This run uses the ASAP7 PDK with modified .lib files. The gates' delay, capacitance and power values were changed, so the results differ from those of the original ASAP7. The other PDK files (.lef, .gds, wire RC) are unchanged.

**src/rtl/seq_multiplier.sv**
```systemverilog
`default_nettype none
// ============================================================================
// Module   : seq_multiplier
// Brief    : Unsigned shift-and-add multiplier, WIDTH-cycle iteration,
//            valid/ready on both operand and product sides.
// Revision : 1.0 - initial release
// ============================================================================
module seq_multiplier #(
    parameter int WIDTH = 8
) (
    input  logic                 clock,
    input  logic                 reset_L,
    input  logic                 in_valid,
    output logic                 in_ready,
    input  logic [WIDTH-1:0]     A,
    input  logic [WIDTH-1:0]     B,
    output logic                 out_valid,
    input  logic                 out_ready,
    output logic [2*WIDTH-1:0]   P
);

    localparam int          c_CW   = (WIDTH > 1) ? $clog2(WIDTH) : 1;
    localparam logic [c_CW-1:0] c_LAST = c_CW'(WIDTH - 1);

    localparam logic [1:0]  c_IDLE = 2'd0;
    localparam logic [1:0]  c_CALC = 2'd1;
    localparam logic [1:0]  c_DONE = 2'd2;

    logic [1:0]           r_state;
    logic [1:0]           w_state_next;
    logic [2*WIDTH-1:0]   r_mcand;
    logic [WIDTH-1:0]     r_mplier;
    logic [2*WIDTH-1:0]   r_acc;
    logic [c_CW-1:0]      r_count;
    logic [2*WIDTH-1:0]   r_p;
    logic [2*WIDTH-1:0]   w_acc_next;
    logic                 w_last;

    assign w_acc_next = r_mplier[0] ? (r_acc + r_mcand) : r_acc;
    assign w_last     = (r_count == c_LAST);
    assign P          = r_p;

    always_ff @(posedge clock) begin
        if (!reset_L) begin
            r_state <= c_IDLE;
        end else begin
            r_state <= w_state_next;
        end
    end

    always_comb begin
        w_state_next = r_state;
        case (r_state)
            c_IDLE: if (in_valid)  w_state_next = c_CALC;
            c_CALC: if (w_last)    w_state_next = c_DONE;
            c_DONE: if (out_ready) w_state_next = c_IDLE;
            default:               w_state_next = c_IDLE;
        endcase
    end

    // Handshake flags decode from state only, keeping inputs off output paths.
    always_comb begin
        in_ready  = (r_state == c_IDLE);
        out_valid = (r_state == c_DONE);
    end

    always_ff @(posedge clock) begin
        if (!reset_L) begin
            r_mcand  <= '0;
            r_mplier <= '0;
            r_acc    <= '0;
            r_count  <= '0;
            r_p      <= '0;
        end else begin
            case (r_state)
                c_IDLE: begin
                    if (in_valid) begin
                        r_mcand  <= {{WIDTH{1'b0}}, A};
                        r_mplier <= B;
                        r_acc    <= '0;
                        r_count  <= '0;
                    end
                end
                c_CALC: begin
                    r_acc    <= w_acc_next;
                    r_mcand  <= r_mcand << 1;
                    r_mplier <= r_mplier >> 1;
                    r_count  <= r_count + c_CW'(1);
                    if (w_last) begin
                        r_p <= w_acc_next;
                    end
                end
                default: ;
            endcase
        end
    end

endmodule
`default_nettype wire

```
**config.mk**
```make
export PLATFORM = asap7
export DESIGN_NAME = seq_multiplier
export DESIGN_NICKNAME = d
export VERILOG_FILES = /design/src/rtl/seq_multiplier.sv
export SDC_FILE = /design/constraint.sdc
export NUM_CORES = 1
export LEC_CHECK = 0
export ABC_AREA = 1
export BUFFER_PORTS_ARGS = -buffer_cell BUFx2_ASAP7_75t_R
export CORE_MARGIN = 1
export CORE_UTILIZATION = 65
export CORNER = WC
export DETAILED_ROUTE_END_ITERATION = 8
export PLACE_DENSITY = 0.88
export SYNTH_ARGS = -nofsm -noshare
export SYNTH_HDL_FRONTEND = slang
export SYNTH_SLANG_ARGS = --single-unit
export WC_NLDM_LIB_FILES = /design/modified/asap7sc7p5t_AO_RVT_SS_nldm_211120.lib /design/modified/asap7sc7p5t_INVBUF_RVT_SS_nldm_220122.lib /design/modified/asap7sc7p5t_OA_RVT_SS_nldm_211120.lib /design/modified/asap7sc7p5t_SIMPLE_RVT_SS_nldm_211120.lib /design/modified/asap7sc7p5t_SEQ_RVT_SS_nldm_220123.lib
```
**constraint.sdc**
```tcl
# times in ps, capacitances in fF
create_clock -name clock -period 2370 [get_ports clock]
set_clock_uncertainty 10 [all_clocks]
set_input_delay 355.5 -clock clock [delete_from_list [all_inputs] [get_ports clock]]
set_output_delay 355.5 -clock clock [all_outputs]
set_load 0.5 [all_outputs]
```
**asap7_excerpts/config.mk**
```make
# Excerpt of asap7/config.mk
# The design's config.mk overrides what is set with ?=.
export DONT_USE_CELLS          = *x1p*_ASAP7* *xp*_ASAP7*
export DONT_USE_CELLS          += SDF* ICG*
export MIN_ROUTING_LAYER       ?= M2
export MIN_CLK_ROUTING_LAYER   ?= M4
export MAX_ROUTING_LAYER       ?= M7
```
**asap7_excerpts/tech.lef**
```lef
# Excerpt of asap7/lef/asap7_tech_1x_201209.lef
LAYER M2
  TYPE ROUTING ;
  DIRECTION HORIZONTAL ;
  WIDTH 0.018 ;
  PITCH 0.045 0.036 ;
END M2
LAYER M3
  TYPE ROUTING ;
  DIRECTION VERTICAL ;
  PITCH 0.036 ;
  WIDTH 0.018 ;
END M3
LAYER M4
  TYPE ROUTING ;
  DIRECTION HORIZONTAL ;
  PITCH 0.048 ;
  WIDTH 0.024 ;
END M4
LAYER M5
  TYPE ROUTING ;
  DIRECTION VERTICAL ;
  PITCH 0.048 ;
  WIDTH 0.024 ;
END M5
LAYER M6
  TYPE ROUTING ;
  DIRECTION HORIZONTAL ;
  PITCH 0.064 ;
  WIDTH 0.032 ;
END M6
LAYER M7
  TYPE ROUTING ;
  DIRECTION VERTICAL ;
  PITCH 0.064 ;
  WIDTH 0.032 ;
  TYPE ROUTING ;
  DIRECTION VERTICAL ;
END M7
# Excerpt of asap7/lef/asap7sc7p5t_28_R_1x_220121a.lef
SITE asap7sc7p5t
  CLASS CORE ;
  SIZE 0.054 BY 0.270 ;
END asap7sc7p5t
```
**asap7_excerpts/setRC.tcl**
```tcl
# Excerpt of asap7/setRC.tcl
# Resistance in kohm and capacitance in fF, per um of wire. Final timing uses extracted values instead.
set_layer_rc -layer M2 -resistance 4.62311E-02 -capacitance 1.84542E-01
set_layer_rc -layer M3 -resistance 3.63251E-02 -capacitance 1.53955E-01
set_layer_rc -layer M4 -resistance 2.03083E-02 -capacitance 1.89434E-01
set_layer_rc -layer M5 -resistance 1.93005E-02 -capacitance 1.71593E-01
set_layer_rc -layer M6 -resistance 1.18619E-02 -capacitance 1.76146E-01
set_layer_rc -layer M7 -resistance 1.25311E-02 -capacitance 1.47030E-01
set_wire_rc -signal -resistance 3.23151E-02 -capacitance 1.73323E-01
set_wire_rc -clock -resistance 5.13971E-02 -capacitance 1.44549E-01
```
**asap7_excerpts/modified/cells.lib**
```liberty
/* modified .lib: these are not the original PDK's values */
/* An excerpt, not the whole library; the values are the modified ones that the flow read. It holds,
   for a selection of cell families, the type with the most total area after synthesis. Some cells
   of the worst setup path after synthesis are included. Some of that path's arcs have their delay
   table, with only the index points near the path's slews and loads. Further tables are examples,
   with their first few index points only. Units and nominal conditions, the same in each file, are
   given once. Everything else is left out. */
/* /design/modified/asap7sc7p5t_AO_RVT_SS_nldm_211120.lib (modified) */
library (asap7sc7p5t_AO_RVT_SS_nldm_211120) {
  delay_model : table_lookup;
  capacitive_load_unit (1,ff);
  leakage_power_unit : "1pW";
  time_unit : "1ps";
  voltage_unit : "1V";
  nom_voltage : 0.63;
  lu_table_template (delay_template_7x7_x1) {
    variable_1 : input_net_transition;
    variable_2 : total_output_net_capacitance;
  }
  cell (AOI21x1_ASAP7_75t_R) {
    area : 0.11664;
    leakage_power () {
      value : 1935.38;
    }
    pin (Y) {
      direction : output;
      function : "(!A1 * !B) + (!A2 * !B)";
      timing () {
        related_pin : "A1";
        timing_sense : negative_unate;
        timing_type : combinational;
        cell_rise (delay_template_7x7_x1) {
          index_1 ("20, 40");
          index_2 ("0.36, 0.72, 1.44");
          values ( \
            "25.2379, 29.4711, 37.3389", \
            "29.8909, 35.1148, 44.3384" \
          );
        }
      }
    }
    pin (A1) {
      direction : input;
      capacitance : 1.1221;
      rise_capacitance : 1.11268;
      fall_capacitance : 1.1221;
    }
    pin (A2) {
      direction : input;
      capacitance : 0.965034;
      rise_capacitance : 0.965034;
      fall_capacitance : 0.962582;
    }
    pin (B) {
      direction : input;
      capacitance : 1.16232;
      rise_capacitance : 1.16232;
      fall_capacitance : 1.16002;
    }
  }
}
/* /design/modified/asap7sc7p5t_INVBUF_RVT_SS_nldm_220122.lib (modified) */
library (asap7sc7p5t_INVBUF_RVT_SS_nldm_211120) {
  lu_table_template (delay_template_7x7_x1) {
    variable_1 : input_net_transition;
    variable_2 : total_output_net_capacitance;
  }
  cell (BUFx2_ASAP7_75t_R) {
    area : 0.0729;
    leakage_power () {
      value : 1452.14;
    }
    pin (Y) {
      direction : output;
      function : "A";
    }
    pin (A) {
      direction : input;
      capacitance : 0.49637;
      rise_capacitance : 0.49637;
      fall_capacitance : 0.496248;
    }
  }
  cell (BUFx3_ASAP7_75t_R) {
    area : 0.08748;
    pin (Y) {
      direction : output;
      function : "A";
      timing () {
        related_pin : "A";
        timing_sense : positive_unate;
        timing_type : combinational;
        cell_fall (delay_template_7x7_x1) {
          index_1 ("80, 160");
          index_2 ("2.88, 5.76");
          values ( \
            "106.234, 118.496", \
            "135.632, 149.072" \
          );
        }
      }
    }
    pin (A) {
      direction : input;
      capacitance : 0.575953;
      rise_capacitance : 0.575903;
      fall_capacitance : 0.575953;
    }
  }
  cell (INVx1_ASAP7_75t_R) {
    area : 0.04374;
    leakage_power () {
      value : 813.232;
    }
    pin (Y) {
      direction : output;
      function : "!A";
    }
    pin (A) {
      direction : input;
      capacitance : 0.515102;
      rise_capacitance : 0.515102;
      fall_capacitance : 0.51452;
    }
  }
  cell (INVx2_ASAP7_75t_R) {
    area : 0.05832;
    pin (Y) {
      direction : output;
      function : "!A";
      timing () {
        related_pin : "A";
        timing_sense : negative_unate;
        timing_type : combinational;
        cell_fall (delay_template_7x7_x1) {
          index_1 ("160, 320");
          index_2 ("1.44, 2.88, 5.76");
          values ( \
            "57.1154, 77.8099, 109.048", \
            "76.4779, 105.816, 149.467" \
          );
        }
      }
    }
    pin (A) {
      direction : input;
      capacitance : 0.98733;
      rise_capacitance : 0.98733;
      fall_capacitance : 0.985809;
    }
  }
}
/* /design/modified/asap7sc7p5t_OA_RVT_SS_nldm_211120.lib (modified) */
library (asap7sc7p5t_OA_RVT_SS_nldm_211120) {
  lu_table_template (delay_template_7x7_x1) {
    variable_1 : input_net_transition;
    variable_2 : total_output_net_capacitance;
  }
  cell (OAI21x1_ASAP7_75t_R) {
    area : 0.11664;
    leakage_power () {
      value : 2634.71;
    }
    pin (Y) {
      direction : output;
      function : "(!A1 * !A2) + (!B)";
      timing () {
        related_pin : "A1";
        timing_sense : negative_unate;
        timing_type : combinational;
        cell_rise (delay_template_7x7_x1) {
          index_1 ("5, 10, 20");
          index_2 ("2.88, 5.76, 11.52");
          values ( \
            "51.3249, 83.7113, 148.267", \
            "53.8999, 86.2224, 150.79", \
            "59.3058, 91.6964, 156.294" \
          );
        }
      }
    }
    pin (A1) {
      direction : input;
      capacitance : 0.874004;
      rise_capacitance : 0.874004;
      fall_capacitance : 0.865708;
    }
    pin (A2) {
      direction : input;
      capacitance : 0.743212;
      rise_capacitance : 0.743212;
      fall_capacitance : 0.741624;
    }
    pin (B) {
      direction : input;
      capacitance : 0.992426;
      rise_capacitance : 0.991644;
      fall_capacitance : 0.992426;
    }
  }
}
/* /design/modified/asap7sc7p5t_SIMPLE_RVT_SS_nldm_211120.lib (modified) */
library (asap7sc7p5t_SIMPLE_RVT_SS_nldm_211120) {
  lu_table_template (delay_template_7x7_x1) {
    variable_1 : input_net_transition;
    variable_2 : total_output_net_capacitance;
  }
  power_lut_template (power_template_7x7_x1) {
    variable_1 : input_transition_time;
    variable_2 : total_output_net_capacitance;
  }
  cell (AND2x2_ASAP7_75t_R) {
    area : 0.08748;
    leakage_power () {
      value : 2913.41;
    }
    pin (Y) {
      direction : output;
      function : "(A * B)";
      timing () {
        related_pin : "A";
        timing_sense : positive_unate;
        timing_type : combinational;
        cell_rise (delay_template_7x7_x1) {
          index_1 ("5, 10");
          index_2 ("1.44, 2.88, 5.76");
          values ( \
            "37.3977, 44.8964, 58.1038", \
            "39.2823, 46.7772, 59.9939" \
          );
        }
      }
    }
    pin (A) {
      direction : input;
      capacitance : 0.50567;
      rise_capacitance : 0.50567;
      fall_capacitance : 0.493984;
    }
    pin (B) {
      direction : input;
      capacitance : 0.554138;
      rise_capacitance : 0.553573;
      fall_capacitance : 0.554138;
    }
  }
  cell (MAJx2_ASAP7_75t_R) {
    area : 0.13122;
    leakage_power () {
      value : 1910.36;
    }
    pin (Y) {
      direction : output;
      function : "(A * B) + (A * C) + (B * C)";
      timing () {
        related_pin : "A";
        timing_sense : positive_unate;
        timing_type : combinational;
        cell_rise (delay_template_7x7_x1) {
          index_1 ("5, 10, 20");
          index_2 ("1.44, 2.88, 5.76");
          values ( \
            "35.8323, 42.4874, 54.0122", \
            "37.556, 44.1926, 55.7314", \
            "41.1687, 47.7908, 59.3076" \
          );
        }
      }
    }
    pin (A) {
      direction : input;
      capacitance : 0.661497;
      rise_capacitance : 0.661157;
      fall_capacitance : 0.661497;
    }
    pin (B) {
      direction : input;
      capacitance : 1.24501;
      rise_capacitance : 1.23502;
      fall_capacitance : 1.24501;
    }
    pin (C) {
      direction : input;
      capacitance : 1.05032;
      rise_capacitance : 1.05032;
      fall_capacitance : 1.04829;
    }
  }
  cell (NAND2x1_ASAP7_75t_R) {
    area : 0.08748;
    leakage_power () {
      value : 734.328;
    }
    pin (Y) {
      direction : output;
      function : "(!A) + (!B)";
      timing () {
        related_pin : "A";
        timing_sense : negative_unate;
        timing_type : combinational;
        cell_rise (delay_template_7x7_x1) {
          index_1 ("5, 10");
          index_2 ("0.72, 1.44");
          values ( \
            "20.0779, 26.4444", \
            "22.2834, 28.7045" \
          );
        }
      }
      internal_power () {
        related_pin : "B";
        rise_power (power_template_7x7_x1) {
          index_1 ("5, 10");
          index_2 ("0.72, 1.44, 2.88");
          values ( \
            "0.108384, 0.111774, 0.11424", \
            "0.103932, 0.108177, 0.111117" \
          );
        }
      }
    }
    pin (A) {
      direction : input;
      capacitance : 0.887903;
      rise_capacitance : 0.887903;
      fall_capacitance : 0.856723;
    }
    pin (B) {
      direction : input;
      capacitance : 0.887466;
      rise_capacitance : 0.887378;
      fall_capacitance : 0.887466;
    }
  }
  cell (NOR2x1_ASAP7_75t_R) {
    area : 0.08748;
    leakage_power () {
      value : 1149.65;
    }
    pin (Y) {
      direction : output;
      function : "(!A * !B)";
      timing () {
        related_pin : "A";
        timing_sense : negative_unate;
        timing_type : combinational;
        cell_rise (delay_template_7x7_x1) {
          index_1 ("5, 10, 20");
          index_2 ("0.72, 1.44, 2.88");
          values ( \
            "19.2437, 25.6608, 38.355", \
            "21.496, 27.9607, 40.7071", \
            "25.395, 31.9081, 44.732" \
          );
        }
      }
      internal_power () {
        related_pin : "B";
        rise_power (power_template_7x7_x1) {
          index_1 ("5, 10, 20");
          index_2 ("0.72, 1.44");
          values ( \
            "0.150413, 0.152602", \
            "0.14638, 0.149006", \
            "0.143127, 0.145263" \
          );
        }
      }
    }
    pin (A) {
      direction : input;
      capacitance : 0.911999;
      rise_capacitance : 0.885699;
      fall_capacitance : 0.911999;
    }
    pin (B) {
      direction : input;
      capacitance : 0.926984;
      rise_capacitance : 0.926984;
      fall_capacitance : 0.925313;
    }
  }
  cell (OR2x2_ASAP7_75t_R) {
    area : 0.08748;
    leakage_power () {
      value : 1781.12;
    }
    pin (Y) {
      direction : output;
      function : "(A) + (B)";
      timing () {
        related_pin : "B";
        timing_sense : positive_unate;
        timing_type : combinational;
        cell_fall (delay_template_7x7_x1) {
          index_1 ("40, 80, 160");
          index_2 ("1.44, 2.88");
          values ( \
            "75.2105, 83.8826", \
            "91.7354, 100.796", \
            "113.577, 123.148" \
          );
        }
      }
    }
    pin (A) {
      direction : input;
      capacitance : 0.402079;
      rise_capacitance : 0.394947;
      fall_capacitance : 0.402079;
    }
    pin (B) {
      direction : input;
      capacitance : 0.413798;
      rise_capacitance : 0.413798;
      fall_capacitance : 0.412943;
    }
  }
  cell (XOR2x2_ASAP7_75t_R) {
    area : 0.16038;
    leakage_power () {
      value : 3126.95;
    }
    pin (Y) {
      direction : output;
      function : "(A * !B) + (!A * B)";
      timing () {
        related_pin : "A";
        timing_sense : positive_unate;
        timing_type : combinational;
        when : "!B";
        cell_rise (delay_template_7x7_x1) {
          index_1 ("5, 10");
          index_2 ("1.44, 2.88");
          values ( \
            "58.6378, 69.4761", \
            "61.2234, 72.0385" \
          );
        }
      }
    }
    pin (A) {
      direction : input;
      capacitance : 0.694749;
      rise_capacitance : 0.642476;
      fall_capacitance : 0.694749;
    }
    pin (B) {
      direction : input;
      capacitance : 0.738948;
      rise_capacitance : 0.738948;
      fall_capacitance : 0.732385;
    }
  }
}
/* /design/modified/asap7sc7p5t_SEQ_RVT_SS_nldm_220123.lib (modified) */
library (asap7sc7p5t_SEQ_RVT_SS_nldm_220123) {
  lu_table_template (delay_template_7x7) {
    variable_1 : input_net_transition;
    variable_2 : total_output_net_capacitance;
  }
  power_lut_template (passive_power_template_7x1) {
    variable_1 : input_transition_time;
  }
  cell (DFFHQNx1_ASAP7_75t_R) {
    area : 0.2916;
    leakage_power () {
      value : 2235.25;
    }
    pin (QN) {
      direction : output;
      function : "IQN";
      timing () {
        related_pin : "CLK";
        timing_sense : non_unate;
        timing_type : rising_edge;
        cell_rise (delay_template_7x7) {
          index_1 ("5, 10");
          index_2 ("0.72, 1.44");
          values ( \
            "130.898, 145.416", \
            "134.331, 148.839" \
          );
        }
      }
    }
    pin (CLK) {
      direction : input;
      capacitance : 0.500235;
      rise_capacitance : 0.500155;
      fall_capacitance : 0.500235;
      internal_power () {
        when : "(!D * !QN)";
        fall_power (passive_power_template_7x1) {
          index_1 ("5, 10");
          values ( \
            "0.442276, 0.440215" \
          );
        }
      }
    }
    pin (D) {
      direction : input;
      capacitance : 0.587693;
      rise_capacitance : 0.587693;
      fall_capacitance : 0.580896;
    }
    ff (IQN,IQNN) {
      clocked_on : "CLK";
      next_state : "!D";
    }
  }
}
```
Results with the modified .lib:
### Cells and area after synthesis, for the excerpt's cell types

Cells by type
* DFFHQNx1: count 61, area 17.788 µm²
* NAND2x1: count 81, area 7.086 µm²
* NOR2x1: count 66, area 5.774 µm²
* AOI21x1: count 30, area 3.499 µm²
* AND2x2: count 37, area 3.237 µm²
* OAI21x1: count 25, area 2.916 µm²
* INVx1: count 66, area 2.887 µm²
* BUFx2: count 32, area 2.333 µm²
* XOR2x2: count 5, area 0.802 µm²
* OR2x2: count 9, area 0.787 µm²
* MAJx2: count 5, area 0.656 µm²
* BUFx3: count 6, area 0.525 µm²
* INVx2: count 5, area 0.292 µm²
* other types (15): count 114, area 12.787 µm²
* all cells: count 542, area 61.367 µm²

### Cell delays on the worst setup path before layout

Ideal clock, no wire load.

* kind: input port to flip-flop
* input arrival: 355.5 ps

Arcs
* OAI21x1: pins A1 to Y, edges fall to rise, input transition 0.0 ps, fanout 9, load 7.12 fF, arc delay 96.5 ps
* INVx2: pins A to Y, edges rise to fall, input transition 210.7 ps, fanout 5, load 2.79 fF, arc delay 85.3 ps
* BUFx3: pins A to Y, edges fall to fall, input transition 100.8 ps, fanout 10, load 5.44 fF, arc delay 125.0 ps
* OR2x2: pins B to Y, edges fall to fall, input transition 59.4 ps, fanout 1, load 1.12 fF, arc delay 81.3 ps
* AOI21x1: pins A1 to Y, edges fall to rise, input transition 32.9 ps, fanout 1, load 0.59 fF, arc delay 31.3 ps

* data arrival time: 774.9 ps
* data required time: 2294.0 ps
* path slack: 1519.1 ps

Results with the modified .lib:
==> impl_metrics.env <==
export IMPL_worst_slack_ps=1223
export IMPL_io_pin_count=38
export IMPL_die_w_um=11.7
export IMPL_place_detailed_hpwl_um=847
export IMPL_setup_violations_final=0
export IMPL_cp_slowest_stage_delay_ps=243
export IMPL_timing_hold_violations_final=0
export IMPL_worst_setup_path_end_kind="output port"
export IMPL_max_cap_viol_count=0
export IMPL_path_class="reg -> out"
export IMPL_post_synth_inst_count=542
export IMPL_drt_wl_total_um=1090
export IMPL_post_layout_utilization_of_the_core_pct=71.3
export IMPL_yosys_cell_types_count=28
export IMPL_yosys_top_cells_area="DFFHQNx1 (29%), NAND2x1 (12%), NOR2x1 (9.4%)"
export IMPL_maximum_number_of_pins_on_one_net_before_global_route_repair=34
export IMPL_run_status="finished, final reports clean"
export IMPL_first_pass_iters=3
export IMPL_antennaDiodeCount=0
export IMPL_cts_repair_timing_setup_buffer_count=0
export IMPL_vias_per_cell=6.74
export IMPL_vias_in_the_first_global_route=4109
export IMPL_synth_cell_area_um2=61.4
export IMPL_post_layout_nonfiller_instances=632
export IMPL_cts_root_buf="BUFx2"
export IMPL_design_final_nets=578
export IMPL_grtUsageTotal_pct=10.1
export IMPL_synth_area_per_cell_um2=0.113
export IMPL_postCtsResizedCells=0
export IMPL_start_util_pct=67.2
export IMPL_synth_async_sr_flop_share_pct=0
export IMPL_antenna_left=0
export IMPL_ys_seq_area_share_pct=29.0
export IMPL_cts_inserted_buffers=9
export IMPL_detailedPlace_worstSlack_ps=1330
export IMPL_worst_endpoint_required_ps=2005
export IMPL_ctsLongestPathBuffers=2
export IMPL_timing_final_max_slew_violations=0
export IMPL_cts_sink_count=61
export IMPL_fill_cells=511
export IMPL_unrepaired_setup_endpoints_after_global_routing="no"
export IMPL_netlist_area_leader_share_pct=29.0
export IMPL_cts_clk_slew_worst_paths_ps=125
export IMPL_cts_tree="built"
export IMPL_dpl_cell_count=616
export IMPL_max_slew_worst_pin_slew_ps=274
export IMPL_drt_initial_drc_count=96
export IMPL_timing_final_crit_period_ps=1147
export IMPL_postCtsHoldBufs=0
export IMPL_achievable_frequency_mhz=872
export IMPL_min_period_over_period_pct=48.4
export IMPL_syn2layout_area_growth_pct=6.15
export IMPL_post_drt_wl_per_cell_um=1.72
export IMPL_core_region_area_um2=91.3
export IMPL_overall_via_count_from_detail_route=4260
export IMPL_cp_cell_sequence="INVx3 -> NOR2x1 -> BUFx2"
export IMPL_peakVddDrop_uv=277
export IMPL_synth_yosys_warnings=1
export IMPL_leakagePower_nw=806
export IMPL_post_synth_top_count_cell="NAND2x1"
export IMPL_timing_max_slew_rel_slack_pct=14.4
export IMPL_cpLargestDelayFamily="buffers and inverters"
export IMPL_post_route_drc_count=0
export IMPL_fraction_of_final_layout_cells_with_drive_strength_greater_than_1_pct=28.8
export IMPL_clock_latency_ps=224
export IMPL_global_route_overflow_total=0
export IMPL_hold_path_class="reg -> reg"
export IMPL_yosys_top_cells_count="NAND2x1 (81), INVx1 (66), NOR2x1 (66)"
export IMPL_postSynth_topFlopCell="DFFHQNx1"
export IMPL_total_negative_slack_for_setup_checks_ps=0
export IMPL_timing_critical_path_from_type="flop"
export IMPL_timing_critical_path_arrival_ps=781
export IMPL_crit_buf_inv=2
export IMPL_wire_length_of_the_first_global_routing_pass_um=1810
export IMPL_buffer_ports_inserted=37
export IMPL_finalWeightedCongestion=0.582
export IMPL_design_die_area_um2=137
export IMPL_cp_max_fanout=19
export IMPL_synth_net_count=563
export IMPL_dieHeight_um=11.7
export IMPL_synth_seq_cells=61
export IMPL_final_area_um2=65.1
export IMPL_std_cell_rows=35
export IMPL_yosys_area_top_type="DFFHQNx1"
export IMPL_h_tree_depth=3
export IMPL_place_area_um2=63.7
export IMPL_crit_slowest_cell="DFFHQNx1"
export IMPL_powerDensity_mw_per_mm2=760
[cells in the final DEF (no fill, tap or decap), drive strengths merged]
cell type / n
OAI22: 5
XOR2: 6
OA211: 19
FA: 1
OAI21: 25
NAND2: 82
NAND3: 13
NOR2: 68
DFFHQN: 61
AOI21: 30
AND3: 10
BUF: 52
AND2: 37
INV: 80
CKINVDC: 1
XNOR2: 1
AO32: 10
AO22: 1
OR2: 9
OA21: 14
AO21: 32
MAJ: 5
[registers in the layout (all words and copies together), names as in the netlist]
register / flops
P: 16
r_acc: 16
r_state: 2
r_mcand: 16
r_count: 3
r_mplier: 8
[final timing paths]
path | start | to | slack [ps] | cells after the start
max | r_state[0] | out_valid | 1223 | 3
min | P[12] | P[12] | 183 | 2
max reg2reg | r_state[1] | P[1] | 1278 | 8
min reg2reg | P[12] | P[12] | 183 | 2
[worst min-delay path, stage by stage (launching register included)]
cell,delay [ps]
DFFHQNx1,184
AO21x1,62
AOI21x1,25
[kinds of logic (layout without fill, tap and decap cells)]
family	count (synthesis)	after routing	synth area share (%)
XOR/XNOR	7	7	1.88
AO/OA/AOI/OAI	136	136	24.3
adder cells (fa/ha/maj)	6	6	1.40
AND/OR/NAND/NOR	219	219	33.0
flip-flops	61	61	29.0
buffers and inverters	113	133	10.4
[through the flow]
| step | power (W) | hold slack [ps] |
|---|---|---|
| finish | 0.0000495 | 183 |
| detailed placement | 0.0000349 | 186 |
| floorplan | 0.0000342 | 179 |
| CTS | 0.0000495 | 184 |
| global route | 0.0000509 | 176 |
| global placement | 0.0000347 | 184 |
[power by group]
part	internal [W]	leakage, nW	switching [W]	total, W
registers	0.0000246	113	0.000000886	0.0000256
logic	0.00000336	675	0.00000461	0.00000865
clock network	0.00000513	17.5	0.0000101	0.0000152
[layout make-up]
type,count,area (µm²),share of cell area (%)
Sequential cell,61,17.8,27.4
Inverter,74,3.44,5.28
Multi-Input combinational cell,368,37.2,57.1
Clock buffer,9,0.656,1.01
Timing Repair Buffer,43,3.24,4.97
Clock inverter,7,0.773,1.19
Tap cell,70,2.04,3.13
[routing by layer]
metal | share of wire (%) | track usage, % | routed length, µm | vias up
M1 | - | - | - | 1749
M2 | 36 | 21.0 | 388 | 2309
M3 | 55 | 22.9 | 596 | 163
M4 | 7.0 | 2.56 | 76 | 39
M5 | 2.6 | 2.22 | 28 | 0
M6 | 0 | 0 | 0 | 0
M7 | 0 | 0 | 0 | -
Power figures use the tool's default switching activity.
